===== config.mk =====
export PLATFORM = ihp-sg13g2
export DESIGN_NAME = mem_port_arbiter
export DESIGN_NICKNAME = d
export VERILOG_FILES = /design/src/rtl/mem_arb_pkg.sv /design/src/rtl/mem_arb_watchdog.sv /design/src/rtl/mem_port_arbiter.sv
export SDC_FILE = /design/constraint.sdc
export NUM_CORES = 1
export LEC_CHECK = 0
export BUFFER_PORTS_ARGS = -buffer_cell sg13g2_buf_2
export CORE_UTILIZATION = 46
export CTS_CLUSTER_SIZE = 4
export DETAILED_ROUTE_END_ITERATION = 6
export PLACE_DENSITY = 0.87
export SETUP_SLACK_MARGIN = 0.3
export SYNTH_ARGS = -nofsm -noshare
export SYNTH_HDL_FRONTEND = slang
export SYNTH_SLANG_ARGS = --single-unit

===== constraint.sdc =====
create_clock -name clk -period 1 [get_ports clk]
set_input_delay 0.2 -clock clk [delete_from_list [all_inputs] [get_ports clk]]
set_output_delay 0.2 -clock clk [all_outputs]
set_load 0.02 [all_outputs]

===== src/rtl/mem_arb_pkg.sv =====
// Shared types and constants for the memory port arbiter.
//   arb_state_e : arbiter FSM states
//   req_id_e    : requester identity (instruction fetch or data)
//   ERR_*       : error codes reported on *_error
package mem_arb_pkg;

  typedef enum logic [1:0] {
    IDLE,
    GRANT_I,
    GRANT_D,
    DONE
  } arb_state_e;

  typedef enum logic {
    REQ_INST,
    REQ_DATA
  } req_id_e;

  localparam logic [1:0] ERR_OK      = 2'b00;
  localparam logic [1:0] ERR_TIMEOUT = 2'b11;

endpackage


===== src/rtl/mem_arb_watchdog.sv =====
// Stall watchdog for the memory port arbiter.
//   clk, rstn : clock and asynchronous active-low reset
//   clear     : synchronously zero the counter (has priority over enable)
//   enable    : count one cycle of an outstanding memory access
//   expired   : counter has reached TIMEOUT-1 while enabled
module mem_arb_watchdog #(
  parameter int unsigned TIMEOUT = 1024,
  parameter int unsigned TCW     = 11
) (
  input  logic clk,
  input  logic rstn,
  input  logic clear,
  input  logic enable,
  output logic expired
);

  localparam logic [TCW-1:0] Limit = TCW'(TIMEOUT - 1);

  logic [TCW-1:0] count_q, count_d;

  always_comb begin
    count_d = count_q;
    if (clear) begin
      count_d = '0;
    end else if (enable) begin
      count_d = count_q + 1'b1;
    end
  end

  always_ff @(posedge clk or negedge rstn) begin
    if (!rstn) begin
      count_q <= '0;
    end else begin
      count_q <= count_d;
    end
  end

  assign expired = enable && (count_q == Limit);

endmodule


===== src/rtl/mem_port_arbiter.sv =====
// Shares one 32-bit memory port between instruction fetch and data access.
// One transaction at a time, round-robin between the two requesters, with a
// watchdog that turns a stalled access into an ERR_TIMEOUT response.
//   inst_req/inst_addr                      : fetch request (held until inst_ready)
//   inst_ready/inst_rdata/inst_error        : fetch completion (one-cycle pulse)
//   data_req/we/addr/wdata/wstrb            : data request (held until data_ready)
//   data_ready/data_rdata/data_error        : data completion (one-cycle pulse)
//   mem_valid/we/addr/wdata/wstrb           : memory request, stable until mem_ready
//   mem_ready/mem_rdata/mem_error           : memory completion
module mem_port_arbiter
  import mem_arb_pkg::*;
#(
  parameter int unsigned TIMEOUT = 1024,
  parameter int unsigned TCW     = 11
) (
  input  logic        clk,
  input  logic        rstn,
  input  logic        inst_req,
  input  logic [31:0] inst_addr,
  output logic        inst_ready,
  output logic [31:0] inst_rdata,
  output logic [1:0]  inst_error,
  input  logic        data_req,
  input  logic        data_we,
  input  logic [31:0] data_addr,
  input  logic [31:0] data_wdata,
  input  logic [3:0]  data_wstrb,
  output logic        data_ready,
  output logic [31:0] data_rdata,
  output logic [1:0]  data_error,
  output logic        mem_valid,
  output logic        mem_we,
  output logic [31:0] mem_addr,
  output logic [31:0] mem_wdata,
  output logic [3:0]  mem_wstrb,
  input  logic        mem_ready,
  input  logic [31:0] mem_rdata,
  input  logic [1:0]  mem_error
);

  arb_state_e  state_q, state_d;
  req_id_e     grant_q, grant_d;
  logic        we_q, we_d;
  logic [31:0] addr_q, addr_d;
  logic [31:0] wdata_q, wdata_d;
  logic [3:0]  wstrb_q, wstrb_d;
  logic [31:0] inst_rdata_q, inst_rdata_d, data_rdata_q, data_rdata_d;
  logic [1:0]  inst_error_q, inst_error_d, data_error_q, data_error_d;
  logic        expired;
  logic [31:0] resp_rdata;
  logic [1:0]  resp_error;

  // Word alignment discards the byte offset.
  logic unused_addr_bits;
  assign unused_addr_bits = ^{inst_addr[1:0], data_addr[1:0]};

  mem_arb_watchdog #(
    .TIMEOUT(TIMEOUT),
    .TCW    (TCW)
  ) u_watchdog (
    .clk    (clk),
    .rstn   (rstn),
    .clear  (!mem_valid),
    .enable (mem_valid),
    .expired(expired)
  );

  always_comb begin
    state_d      = state_q;
    grant_d      = grant_q;
    we_d         = we_q;
    addr_d       = addr_q;
    wdata_d      = wdata_q;
    wstrb_d      = wstrb_q;
    inst_rdata_d = inst_rdata_q;
    inst_error_d = inst_error_q;
    data_rdata_d = data_rdata_q;
    data_error_d = data_error_q;
    // mem_ready takes priority over a simultaneous watchdog expiry.
    resp_rdata   = mem_ready ? mem_rdata : '0;
    resp_error   = mem_ready ? mem_error : ERR_TIMEOUT;

    unique case (state_q)
      IDLE: begin
        // On contention the requester that did not win last time goes first.
        if (inst_req && (!data_req || grant_q == REQ_DATA)) begin
          state_d = GRANT_I;
          grant_d = REQ_INST;
          we_d    = 1'b0;
          addr_d  = {inst_addr[31:2], 2'b00};
          wdata_d = '0;
          wstrb_d = '0;
        end else if (data_req) begin
          state_d = GRANT_D;
          grant_d = REQ_DATA;
          we_d    = data_we;
          addr_d  = {data_addr[31:2], 2'b00};
          wdata_d = data_wdata;
          wstrb_d = data_we ? data_wstrb : 4'b0000;
        end
      end
      GRANT_I, GRANT_D: begin
        if (mem_ready || expired) begin
          state_d = DONE;
          if (state_q == GRANT_I) begin
            inst_rdata_d = resp_rdata;
            inst_error_d = resp_error;
          end else begin
            data_rdata_d = resp_rdata;
            data_error_d = resp_error;
          end
        end
      end
      DONE: begin
        state_d = IDLE;
      end
      default: begin
        state_d = IDLE;
      end
    endcase
  end

  always_ff @(posedge clk or negedge rstn) begin
    if (!rstn) begin
      state_q      <= IDLE;
      grant_q      <= REQ_DATA;
      we_q         <= 1'b0;
      addr_q       <= '0;
      wdata_q      <= '0;
      wstrb_q      <= '0;
      inst_rdata_q <= '0;
      inst_error_q <= ERR_OK;
      data_rdata_q <= '0;
      data_error_q <= ERR_OK;
    end else begin
      state_q      <= state_d;
      grant_q      <= grant_d;
      we_q         <= we_d;
      addr_q       <= addr_d;
      wdata_q      <= wdata_d;
      wstrb_q      <= wstrb_d;
      inst_rdata_q <= inst_rdata_d;
      inst_error_q <= inst_error_d;
      data_rdata_q <= data_rdata_d;
      data_error_q <= data_error_d;
    end
  end

  // Decoded straight from registered state so reset withdraws mem_valid at once.
  assign mem_valid  = (state_q == GRANT_I) || (state_q == GRANT_D);
  assign mem_we     = we_q;
  assign mem_addr   = addr_q;
  assign mem_wdata  = wdata_q;
  assign mem_wstrb  = wstrb_q;
  assign inst_ready = (state_q == DONE) && (grant_q == REQ_INST);
  assign data_ready = (state_q == DONE) && (grant_q == REQ_DATA);
  assign inst_rdata = inst_rdata_q;
  assign inst_error = inst_error_q;
  assign data_rdata = data_rdata_q;
  assign data_error = data_error_q;

endmodule


Word level (Yosys, flattened, before mapping)
Index checks and enable logic that the tools add are counted.
{"block": "classes", "n_addsub": 1, "n_eq_ne": 6, "mux": 18, "bitwise": 2, "reduce_logical": 15}
{"cell": "two-way mux 32 bit", "n": 5}
{"cell": "two-way mux 4 bit", "n": 3}
{"cell": "adder 11 x 1 -> 11 bit, second input constant", "n": 1}
{"cell": "equality test 11 x 10 -> 1 bit, second input constant", "n": 1}
{"cell": "two-way mux 11 bit", "n": 1}
{"cell": "two-way mux 2 bit", "n": 4}
{"cell": "case mux 2 bit (3 select lines)", "n": 1}
{"cell": "AND reduction 3 bit", "n": 2}
{"cell": "equality test 2 bit, second input constant", "n": 2}
{"cell": "logical AND 1 bit", "n": 4}
{"cell": "two-way mux 1 bit", "n": 4}
{"cell": "AND reduction 2 bit", "n": 2}
{"cell": "logical OR 1 bit", "n": 3}
{"cell": "inequality test 3 bit, second input constant", "n": 1}
{"cell": "equality test 2 x 1 -> 1 bit, second input constant", "n": 1}
{"cell": "logical NOT 2 bit", "n": 1}
{"cell": "inequality test 2 bit, second input constant", "n": 1}
{"cell": "NOT 1 bit", "n": 2}
{"cell": "nonzero test 2 bit", "n": 1}
{"cell": "OR reduction 2 bit", "n": 1}
{"cell": "logical NOT 1 bit", "n": 1}
{"block": "totals", "reg_bits": 151, "in_bits": 140, "out_inout_bits": 140, "wordCells": 53}

Longest topological paths before layout
Gate-level depths: netlist of the first run.
{"block": "depth", "depth_word": 6, "mapped_depth": 8, "depth_no_buf": 4}

Hierarchy
A second synthesis of the first run with hierarchy kept.
{"block": "unflattened", "cells_unflattened": 633, "hier_area_um2": 11396.1}
{"mod": "mem_port_arbiter", "instances": 1, "cells_each": 575, "area_each_um2": 10354.7, "seq_area_each_um2": 6760.5}
{"mod": "mem_arb_watchdog", "instances": 1, "cells_each": 58, "area_each_um2": 1041.5, "seq_area_each_um2": 538.9}

Worst setup path before layout of the first run
OpenSTA, ideal clock, no wires.
{"block": "synth_timing", "path_kind": "reg2reg", "from": "reg u_watchdog.count_q[0]", "to": "reg inst_rdata_q[15], in the netlist inst_rdata[15]", "setup_time_ps": 120, "arrival_time_ps": 987, "t_required_ps": 880, "setup_slack_ps": -107, "path_stages_with_launch": 9, "n_path_buf": 4, "period_less_slack_ps": 1107, "path_cell_list": "dfrbpq_1 buf_8 nand4_1 or4_1 buf_4 buf_4 buf_8 nand3_1 nand2_1"}
{"block": "synth_between", "elab_chain_cells": 4}
{"item": "start, declared", "line": "mem_arb_watchdog.sv:19", "rtl": "logic [TCW-1:0] count_q, count_d;"}
{"item": "start signal, assigned", "line": "mem_arb_watchdog.sv:34", "rtl": "count_q <= count_d;"}
{"item": "equality test 11 x 10 -> 1 bit", "line": "mem_arb_watchdog.sv:38", "rtl": "assign expired = enable && (count_q == Limit);"}
{"item": "logical AND 1 bit", "line": "mem_arb_watchdog.sv:38"}
{"item": "logical OR 1 bit", "line": "mem_port_arbiter.sv:103", "rtl": "if (mem_ready || expired) begin"}
{"item": "AND reduction 3 bit (no source line)"}
{"item": "end signal, assigned", "line": "mem_port_arbiter.sv:142", "rtl": "inst_rdata_q <= inst_rdata_d;"}
{"item": "end, declared", "line": "mem_port_arbiter.sv:47", "rtl": "logic [31:0] inst_rdata_q, inst_rdata_d, data_rdata_q, data_rdata_d;"}
Every way passes these cells.
A chain may end at the register's enable or synchronous reset.

Worst setup path after layout of the first run
{"block": "layout_timing", "from": "reg u_watchdog.count_q[2]", "to": "reg u_watchdog.count_q[9]"}
{"block": "layout_between", "elab_chain_cells": 2}
{"item": "adder 11 x 1 -> 11 bit", "line": "mem_arb_watchdog.sv:26", "rtl": "count_d = count_q + 1'b1;"}
{"item": "two-way mux 11 bit", "line": "mem_arb_watchdog.sv:23", "rtl": "if (clear) begin"}
{"item": "via u_watchdog.count_d[9]", "line": "mem_arb_watchdog.sv:19"}
The timed path passes the listed nets, and every way through them passes these cells.

==> flow_summary_export.csv, run 1 <==
group,metric,value,unit
outcome,status,"finished with violations",
outcome,violations,"fanout limit, setup timing",
global_route,antenna_found_initial,0,
timing,setup_tns,-16.59,ns
detailed_routing,top_layer_used,"Metal5",
detailed_routing,vias_per_cell,6.65,
timing,max_freq,812,MHz
global_route,grt_pass1_vias,8143,
layout,synthToLayoutAreaGrowth,88.8,%
timing,slew_viol_final,0,
clock_network,clk_latency,0.37,ns
critical_path,crit_path_end_kind,"flip-flop",
timing,drv_fanout,1,
detailed_routing,wl_per_cell,39.6,um
pwr,power.density,1560,nW/um2
clock_network,cts_tree,"built",
critical_path,cp-start-kind,"flip-flop",
pwr,p_leak,540,nW
pwr,sequentialPowerShare,0.359,
yosys,synthTopCellsByCount,"dfrbpq_1 (149), nand2_1 (146), nor2_1 (86)",
die,die_y,202,um
yosys,netlist_instances,749,
critical_path,cp.arrival,1.46,ns
clock_network,h-tree-depth,5,
critical_path,critPathBufInv,4,
yosys,postSynthAreaPerCell,17.1,um2
detailed_routing,drc_errors,0,
critical_path,cp.required,1.23,ns
layout,diodes,0,
global_route,track_usage,0.151,
critical_path,crit_top_cell,"buf_1",
yosys,synth_area_leaders,"dfrbpq_1 (57%), mux2_1 (8.5%), nand2_1 (8.3%)",
detailed_routing,routed-wl-metal4,8200,um
pwr,p_sw_frac,0.299,
clock_network,clkSinkCount,149,
critical_path,slowest_delay,0.19,ns
yosys,yosysWarnings,1,
clock_network,cts-root-buf,"buf_8",
pwr,p_int,0.0265,W
timing,setup_viol,145,
yosys,synth_area,12800,um2
clock_network,cts_made_buffers,49,
die,core,27100,um2
placement,io_buffers,273,
detailed_routing,metal3WireLength,18200,um
layout,drive_above_1_share,0.491,
detailed_routing,drt_wl_total,55400,um
pwr,p_sw,0.0113,W
detailed_routing,ant_nets,0,
detailed_routing,drtIter0Drc,1026,
placement,preCtsSetupSlack,-0.144,ns
min_path,hold_class,"input pin to flip-flop",
critical_path,crit_type,"flip-flop to flip-flop",
die,io_pins,280,
detailed_routing,drtPass1Iterations,5,
pwr,clkPwrFrac,0.191,
timing,rsz0062_at_grt,"yes",
die,std_cell_rows,43,
placement,gp_congestion,0.580,
timing,finalCritPeriodShare,1.23,
layout,fin_util,0.893,
critical_path,critPathSlowestCell,"dfrbpq_1",
yosys,synth_area_leader_cell,"dfrbpq_1",
global_route,grt_max_degree,17,
die,taps,0,
pwr,pwr-share-comb,0.449,
timing,tightest_slew,0.226,ns
placement,hpwl,25700,um
yosys,yosysTopAreaCellShare,0.570,
global_route,grt_pass1_wl,68600,um
yosys,synth_ff_type,"dfrbpq_1",
global_route,overflow,0,
clock_network,clk_pin_slew,0.03,ns
timing,fin_skew,0.00716,ns
yosys,synth.most_common_cell,"dfrbpq_1",
detailed_routing,drt-metal2-wl,29000,um
critical_path,r2r_slack,-0.23,ns
die,dieArea,40700,um2
timing,worst_slack,-0.232,ns
critical_path,path_cells,"nand4_1, buf_1, buf_1, buf_2, buf_8, nor4_2, xnor2_1, nor2_1",
timing,hold_viol_final,0,
yosys,yosysUniqueCellTypes,28,
timing,fin_crit,1.23,ns
yosys,ys_seq_elements,149,
job,cap_viol_max_count,0,
timing,max_slew_margin,0.910,
detailed_routing,vias,9303,
timing,hold_slack,0.0152,ns
layout,nNetsFinal,1528,
pwr,peakVddDrop,17.8,mV
critical_path,path_delay_family,"simple AND/OR/NAND/NOR gates",
clock_network,clock_path_buffers,3,
critical_path,cp_max_fo,3,
yosys,synth_sequential_area_ratio,0.570,
die,die_w,202,um
die,start_util,0.473,
==> flip-flops by register name (all words and copies together), names as in the netlist <==
name	cells
mem_wdata	32
data_rdata	32
grant_q	1
inst_error	2
mem_wstrb	4
inst_rdata	32
mem_addr	30
mem_we	1
u_watchdog.count_q	11
data_error	2
state_q	2
==> final cells by class <==
cell class | count | area [um2]
tie cells | 2 | 14.5
clock buffers | 50 | 1510
clock inverters | 11 | 59.9
inverters | 41 | 254
fillers | 636 | 2890
repair buffers | 644 | 9610
flip-flops and latches | 149 | 7550
multi-input cells | 501 | 5180
==> power groups by stage <==
| stage | clock [W] | combinational [W] | sequential (W) |
|---|---|---|---|
| after floorplan | 0 | 0.00368 | 0.0137 |
| after global placement | 0 | 0.00863 | 0.0125 |
| after detailed placement | 0 | 0.00885 | 0.0126 |
| after CTS | 0.00691 | 0.0146 | 0.0133 |
| after global routing | 0.00746 | 0.0177 | 0.0137 |
| final | 0.00723 | 0.0170 | 0.0136 |
==> what timing repair did <==
item,CTS,global route
setup endpoints to repair,287,287
gates resized for setup,434,65
endpoints found under the hold margin,23,2
pin swaps,93,41
hold buffers,23,2
setup buffers,135,62
==> per-stage QoR <==
| step | cell area, um2 | total power [W] | cells |
|---|---|---|---|
| finish | 24200 | 0.0378 | 1398 |
| global route | 24200 | 0.0389 | 1398 |
| CTS | 23100 | 0.0348 | 1334 |
| detailed placement | 16600 | 0.0215 | 1115 |
| global placement | 16600 | 0.0211 | 1115 |
| floorplan | 13100 | 0.0174 | 750 |
==> kinds of logic after synthesis <==
group	synth area share
other	0.000567
AO/OA/AOI/OAI	0.0825
flip-flops	0.570
XOR/XNOR	0.0102
multiplexers	0.0850
buffers and inverters	0.0571
AND/OR/NAND/NOR	0.195
==> worst paths after layout <==
kind / end / start / cells after the start
worst max register to register: u_watchdog.count_q[9] / u_watchdog.count_q[2] / 8
worst min-delay path: mem_wdata[15] / data_wdata[15] / 3
worst max-delay path: u_watchdog.count_q[9] / u_watchdog.count_q[2] / 8
min in group asynchronous: inst_rdata[8] / rstn / 2
max in group asynchronous: mem_addr[19] / rstn / 4
worst min register to register: mem_wdata[9] / mem_wdata[9] / 2
==> tightest hold or removal path, stage by stage <==
cell and delay [ns]:
buf_2 0.06, inv_1 0.03, o21ai_1 0.06
==> layout by cell type (no fill, tap or decap), types with 5 or more instances in the layout <==
master           n
dfrbpq_2       140
nor2_2          12
dlygate4sd3_1   25
nor2_1          75
a21oi_1         34
buf_2          167
buf_4           13
buf_16          50
nand2_2         43
a21oi_2         32
buf_8          218
buf_1          221
dfrbpq_1         9
nand3_1         65
nand2b_1         5
nand2_1        104
o21ai_1         41
a221oi_1         5
inv_1           49
mux2_1          60
xnor2_1          5
==> layer usage <==
layer / global-route usage / up-vias
Metal1: - / 3867
Metal4: 0.0302 / 8
Metal3: 0.173 / 809
Metal2: 0.438 / 4619
Metal5: 0 / -
Power figures use the tool's default switching activity.
==> run 2: changes to the inputs <==
--- a/config.mk
+++ b/config.mk
@@ -5,7 +5,7 @@
 export SDC_FILE = /design/constraint.sdc
 export NUM_CORES = 1
 export LEC_CHECK = 0
-export BUFFER_PORTS_ARGS = -buffer_cell sg13g2_buf_2
+export BUFFER_PORTS_ARGS = -buffer_cell sg13g2_buf_4
 export CORE_UTILIZATION = 46
 export CTS_CLUSTER_SIZE = 4
 export DETAILED_ROUTE_END_ITERATION = 6
==> flow_summary_export.csv, run 2 (synthesized netlist as in run 1, its figures left out) <==
group,metric,value,unit
outcome,status,"finished with violations",
outcome,violations,"fanout limit, setup timing",
clock_network,clock_path_buffers,3,
timing,finalCritPeriodShare,1.25,
critical_path,cp.arrival,1.47,ns
global_route,use_metal2,0.428,
critical_path,slowest_delay,0.20,ns
detailed_routing,drt_wl_total,50500,um
critical_path,critPathSlowestCell,"dfrbpq_2",
placement,hpwl,26200,um
clock_network,h-tree-depth,5,
timing,fin_crit,1.25,ns
die,die_w,202,um
timing,setup_viol,150,
layout,mostFrequentLayoutCell,"buf_8",
critical_path,cp-start-kind,"flip-flop",
critical_path,cp_max_fo,5,
global_route,overflow,0,
clock_network,cts-root-buf,"buf_8",
critical_path,path_cells,"buf_2, buf_8, nor2_2, nor2b_2, nand2_2, buf_8, buf_1, buf_2, o21ai_1",
pwr,p_leak,548,nW
placement,io_buffers,273,
timing,fin_skew,0.0109,ns
detailed_routing,vias_per_cell,6.34,
critical_path,cp.required,1.21,ns
global_route,grt_pass1_vias,7987,
layout,fin_util,0.889,
placement,preCtsSetupSlack,-0.114,ns
global_route,track_usage,0.146,
clock_network,cts_made_buffers,49,
timing,tightest_slew,0.261,ns
layout,final_area,24100,um2
pwr,power.density,1510,nW/um2
timing,drv_fanout,1,
placement,place_area,17900,um2
clock_network,clk_pin_slew,0.03,ns
timing,rsz0062_at_grt,"yes",
die,die_y,202,um
layout,nNetsFinal,1507,
timing,max_freq,798,MHz
timing,max_slew_margin,0.896,
pwr,power,0.0363,W
detailed_routing,drtPass1Iterations,5,
global_route,antenna_found_initial,0,
global_route,grt_max_degree,17,
global_route,grt_pass1_wl,66600,um
clock_network,clkSinkCount,149,
detailed_routing,drc_errors,0,
layout,drive_above_1_share,0.445,
global_route,metal4_usage,0.0111,
layout,final_cell_mix,"buf_8 (227), buf_1 (210), buf_4 (143), dfrbpq_2 (141), nand2_1 (135)",
layout,multiInputGateArea,4890,um2
min_path,hold_class,"input pin to flip-flop",
layout,synthToLayoutAreaGrowth,87.9,%
die,std_cell_rows,43,
die,taps,0,
clock_network,cts_tree,"built",
timing,hold_viol_final,0,
detailed_routing,vias,8725,
die,start_util,0.473,
placement,gp_congestion,0.577,
global_route,grtUsagemetal3,0.178,
pwr,peakVddDrop,21.5,mV
clock_network,clk_latency,0.37,ns
timing,worst_slack,-0.253,ns
job,cap_viol_max_count,0,
critical_path,crit_type,"flip-flop to flip-flop",
detailed_routing,drtIter0Drc,873,
timing,slew_viol_final,0,
layout,fill_cells,643,
layout,diodes,0,
critical_path,crit_path_end_kind,"flip-flop",
detailed_routing,wl_per_cell,36.7,um
global_route,busiest_layer,"Metal2",
die,io_pins,280,
die,core,27100,um2
die,dieArea,40700,um2
detailed_routing,ant_nets,0,
layout,ff_latch_area,7560,um2
## run 2: changes by cell type in the layout (fill, tap and decap cells not counted), sizes merged
cell	delta
buf	-23
dlygate4sd3	+1
## run 2: worst max-delay path: cells and delay by family, from the launching register on
family / cells / cell delay (ns)
and+or+nand+nor: 3 / 0.30
buffers and inverters: 5 / 0.43
AOI/OAI and AO/OA: 1 / 0.17
DFF: 1 / 0.20
## run 2: path summary, 6_finish.rpt
kind / startpoint / to / slack (ns) / depth (start not counted)
min reg2reg: mem_wdata[10] / mem_wdata[10] / 0.30 / 2
min in group asynchronous: rstn / inst_rdata[20] / 0.05 / 1
max in group asynchronous: rstn / mem_addr[7] / 0.51 / 3
min: data_wdata[6] / mem_wdata[6] / 0.006 / 3
max reg2reg: state_q[1] / mem_wdata[26] / -0.25 / 9
max: state_q[1] / mem_wdata[26] / -0.25 / 9
## run 2: per-layer routing
metal / wire length [um] / vias to the layer above
Metal1: - / 3844
Metal2: 27600 / 4242
Metal3: 17200 / 629
Metal4: 5570 / 10
Metal5: 115 / -
## run 2: power by group
part	internal (W)	total, W	switching, W
combinational	0.00905	0.0157	0.00665
clock	0.00478	0.00706	0.00228
sequential	0.0120	0.0135	0.00153
## run 2: what timing repair did
item                       in CTS  in global routing
setup endpoints to repair     287                287
pin swaps                      43                 21
hold endpoints to repair       23                  3
hold buffers                   23                  3
resized for setup             345                 61
setup buffers                 133                 56
## run 2: per-stage QoR
stage / hold slack [ns] / cells / TNS, ns
5_1_grt: -0.0118 / 1376 / -26.52
3_5_place_dp: 0.279 / 1101 / -7.59
2_1_floorplan: 0.278 / 750 / -0.743
6_report: 0.00577 / 1376 / -20.43
3_3_place_gp: 0.275 / 1101 / -5.89
4_1_cts: 0.000610 / 1317 / -8.22
## run 2: final cells by class
| cell class | count | share of cell area |
|---|---|---|
| Multi-Input combinational cell | 501 | 0.203 |
| Tie cell | 2 | 0.000603 |
| Timing Repair Buffer | 623 | 0.407 |
| Sequential cell | 149 | 0.314 |
| Clock buffer | 49 | 0.0625 |
| Clock inverter | 11 | 0.00249 |
| Inverter | 41 | 0.0106 |
==> run 3: changes to the inputs <==
--- a/config.mk
+++ b/config.mk
@@ -5,11 +5,11 @@
 export SDC_FILE = /design/constraint.sdc
 export NUM_CORES = 1
 export LEC_CHECK = 0
-export BUFFER_PORTS_ARGS = -buffer_cell sg13g2_buf_4
-export CORE_UTILIZATION = 46
+export CORE_UTILIZATION = 50
 export CTS_CLUSTER_SIZE = 4
 export DETAILED_ROUTE_END_ITERATION = 6
-export PLACE_DENSITY = 0.87
+export DONT_BUFFER_PORTS = 1
+export PLACE_DENSITY = 0.8
 export SETUP_SLACK_MARGIN = 0.3
 export SYNTH_ARGS = -nofsm -noshare
 export SYNTH_HDL_FRONTEND = slang
==> flow_summary_export.csv, run 3 (synthesized netlist as in run 1, its figures left out) <==
group,metric,value,unit
clock_network,clkSinkCount,149,
global_route,track_usage,0.112,
die,die_y,195,um
critical_path,crit_start,"state_q[0]",
critical_path,crit_end,"data_rdata[30]",
die,die_w,195,um
detailed_routing,drt-metal2-wl,18400,um
die,core,24700,um2
clock_network,clk_pin_slew,0.03,ns
die,std_cell_rows,41,
critical_path,r2r_slack,-0.23,ns
die,taps,0,
detailed_routing,drt_wl_total,33000,um
detailed_routing,metal3WireLength,13100,um
detailed_routing,drtIter0Drc,409,
timing,max_freq,811,MHz
pwr,power.density,1610,nW/um2
critical_path,cp_max_fo,7,
layout,synthToLayoutAreaGrowth,41.1,%
critical_path,r2r-end,"data_rdata[30]",
pwr,p_leak,617,nW
placement,dp.cells,794,
detailed_routing,routed-wl-metal4,1550,um
clock_network,clock_path_buffers,3,
detailed_routing,top_layer_used,"Metal4",
placement,preCtsSetupSlack,-0.124,ns
clock_network,cts_made_buffers,49,
clock_network,clk_latency,0.37,ns
layout,final_area,18100,um2
timing,fin_crit,1.23,ns
detailed_routing,vias_per_cell,6.52,
timing,hold_slack,-0.0491,ns
layout,finalNonFillerCells,946,
outcome,status,"finished with violations",
timing,setup_viol,141,
global_route,antenna_found_initial,0,
global_route,grt_max_degree,137,
global_route,grt_pass1_vias,6198,
critical_path,crit_path_end_kind,"flip-flop",
timing,hold_viol_final,25,
die,io_pins,280,
timing,finalCritPeriodShare,1.23,
global_route,overflow,0,
detailed_routing,wl_per_cell,34.9,um
critical_path,cp.arrival,1.49,ns
clock_network,h-tree-depth,5,
placement,place_area,13500,um2
detailed_routing,ant_nets,0,
timing,drv_fanout,1,
timing,slew_viol_final,0,
detailed_routing,drc_errors,0,
timing,fin_skew,0.00450,ns
timing,worst_slack,-0.232,ns
layout,diodes,0,
clock_network,cts-root-buf,"buf_8",
placement,io_buffers,0,
timing,max_slew_margin,0.918,
critical_path,r2r_start,"state_q[0]",
pwr,power,0.0292,W
critical_path,cp.required,1.25,ns
placement,gp_congestion,0.598,
layout,mostFrequentLayoutCell,"dfrbpq_2",
critical_path,cp-start-kind,"flip-flop",
detailed_routing,drtPass1Iterations,5,
job,cap_viol_max_count,0,
timing,tightest_slew,0.206,ns
critical_path,crit_type,"flip-flop to flip-flop",
layout,final_cell_mix,"dfrbpq_2 (140), nand2_1 (133), buf_8 (67), nor2_1 (66), nand3_1 (65)",
pwr,peakVddDrop,20.5,mV
layout,drive_above_1_share,0.392,
layout,nNetsFinal,1076,
clock_network,cts_tree,"built",
global_route,grt_pass1_wl,48500,um
placement,hpwl,21400,um
die,dieArea,38000,um2
outcome,violations,"hold timing, fanout limit, setup timing",
min_path,hold_class,"input pin to asynchronous set/reset pin",
timing,rsz0062_at_grt,"yes",
critical_path,reg2reg_depth,13,
die,start_util,0.519,
detailed_routing,vias,6164,
## run 3: stage by stage
step                TNS, ns  utilization
floorplan            -0.743            -
global placement      -3.25        0.546
detailed placement    -7.79        0.546
CTS                   -8.27        0.712
global route         -22.80        0.732
finish               -15.40        0.732
## run 3: cell type report
class,instances,area (um2)
tie cells,2,14.5
flip-flops and latches,149,7550
clock buffers,50,1510
fillers,968,6620
inverters,41,250
repair buffers,192,3570
multi-input cells,501,5120
clock inverters,11,59.9
## run 3: worst min path at each step
| stage | from | to | cells past startpoint |
|---|---|---|---|
| 2_1_floorplan | u_watchdog.count_q[10] | u_watchdog.count_q[10] | 2 |
| 3_3_place_gp | u_watchdog.count_q[10] | u_watchdog.count_q[10] | 2 |
| 3_5_place_dp | data_wstrb[1] | mem_wstrb[1] | 2 |
| 4_1_cts | mem_rdata[23] | inst_rdata[23] | 4 |
| 5_1_grt | rstn | data_rdata[21] | 0 |
| 6_report | rstn | data_rdata[21] | 0 |
## run 3: worst max-delay path, cell delays in order, from the launching register on
cell,delay (ns)
dfrbpq_2,0.19
nand2b_2,0.12
buf_2,0.09
buf_1,0.07
buf_1,0.06
buf_1,0.07
buf_1,0.08
buf_1,0.07
buf_1,0.07
buf_2,0.08
buf_8,0.09
nor2_2,0.07
a21oi_2,0.04
nand2_1,0.04
## run 3: timing repair
| item | 4_1_cts | 5_1_grt |
|---|---|---|
| endpoints found under the hold margin | 54 | 0 |
| setup buffers | 38 | 10 |
| resized for setup | 290 | 55 |
| hold buffers | 41 | 0 |
| setup endpoints to repair | 286 | 295 |
| pin swaps | 58 | 22 |
## run 3: layer usage
| layer | up-vias | GRT usage |
|---|---|---|
| Metal5 | - | 0 |
| Metal4 | 0 | 0.0103 |
| Metal3 | 208 | 0.154 |
| Metal2 | 2990 | 0.301 |
| Metal1 | 2966 | - |
## run 3: where the power goes
| part | internal, W | switching (W) | total (W) |
|---|---|---|---|
| combinational | 0.00422 | 0.00303 | 0.00725 |
| clock | 0.00478 | 0.00213 | 0.00692 |
| sequential | 0.0120 | 0.00297 | 0.0150 |
| total | 0.0210 | 0.00813 | 0.0292 |
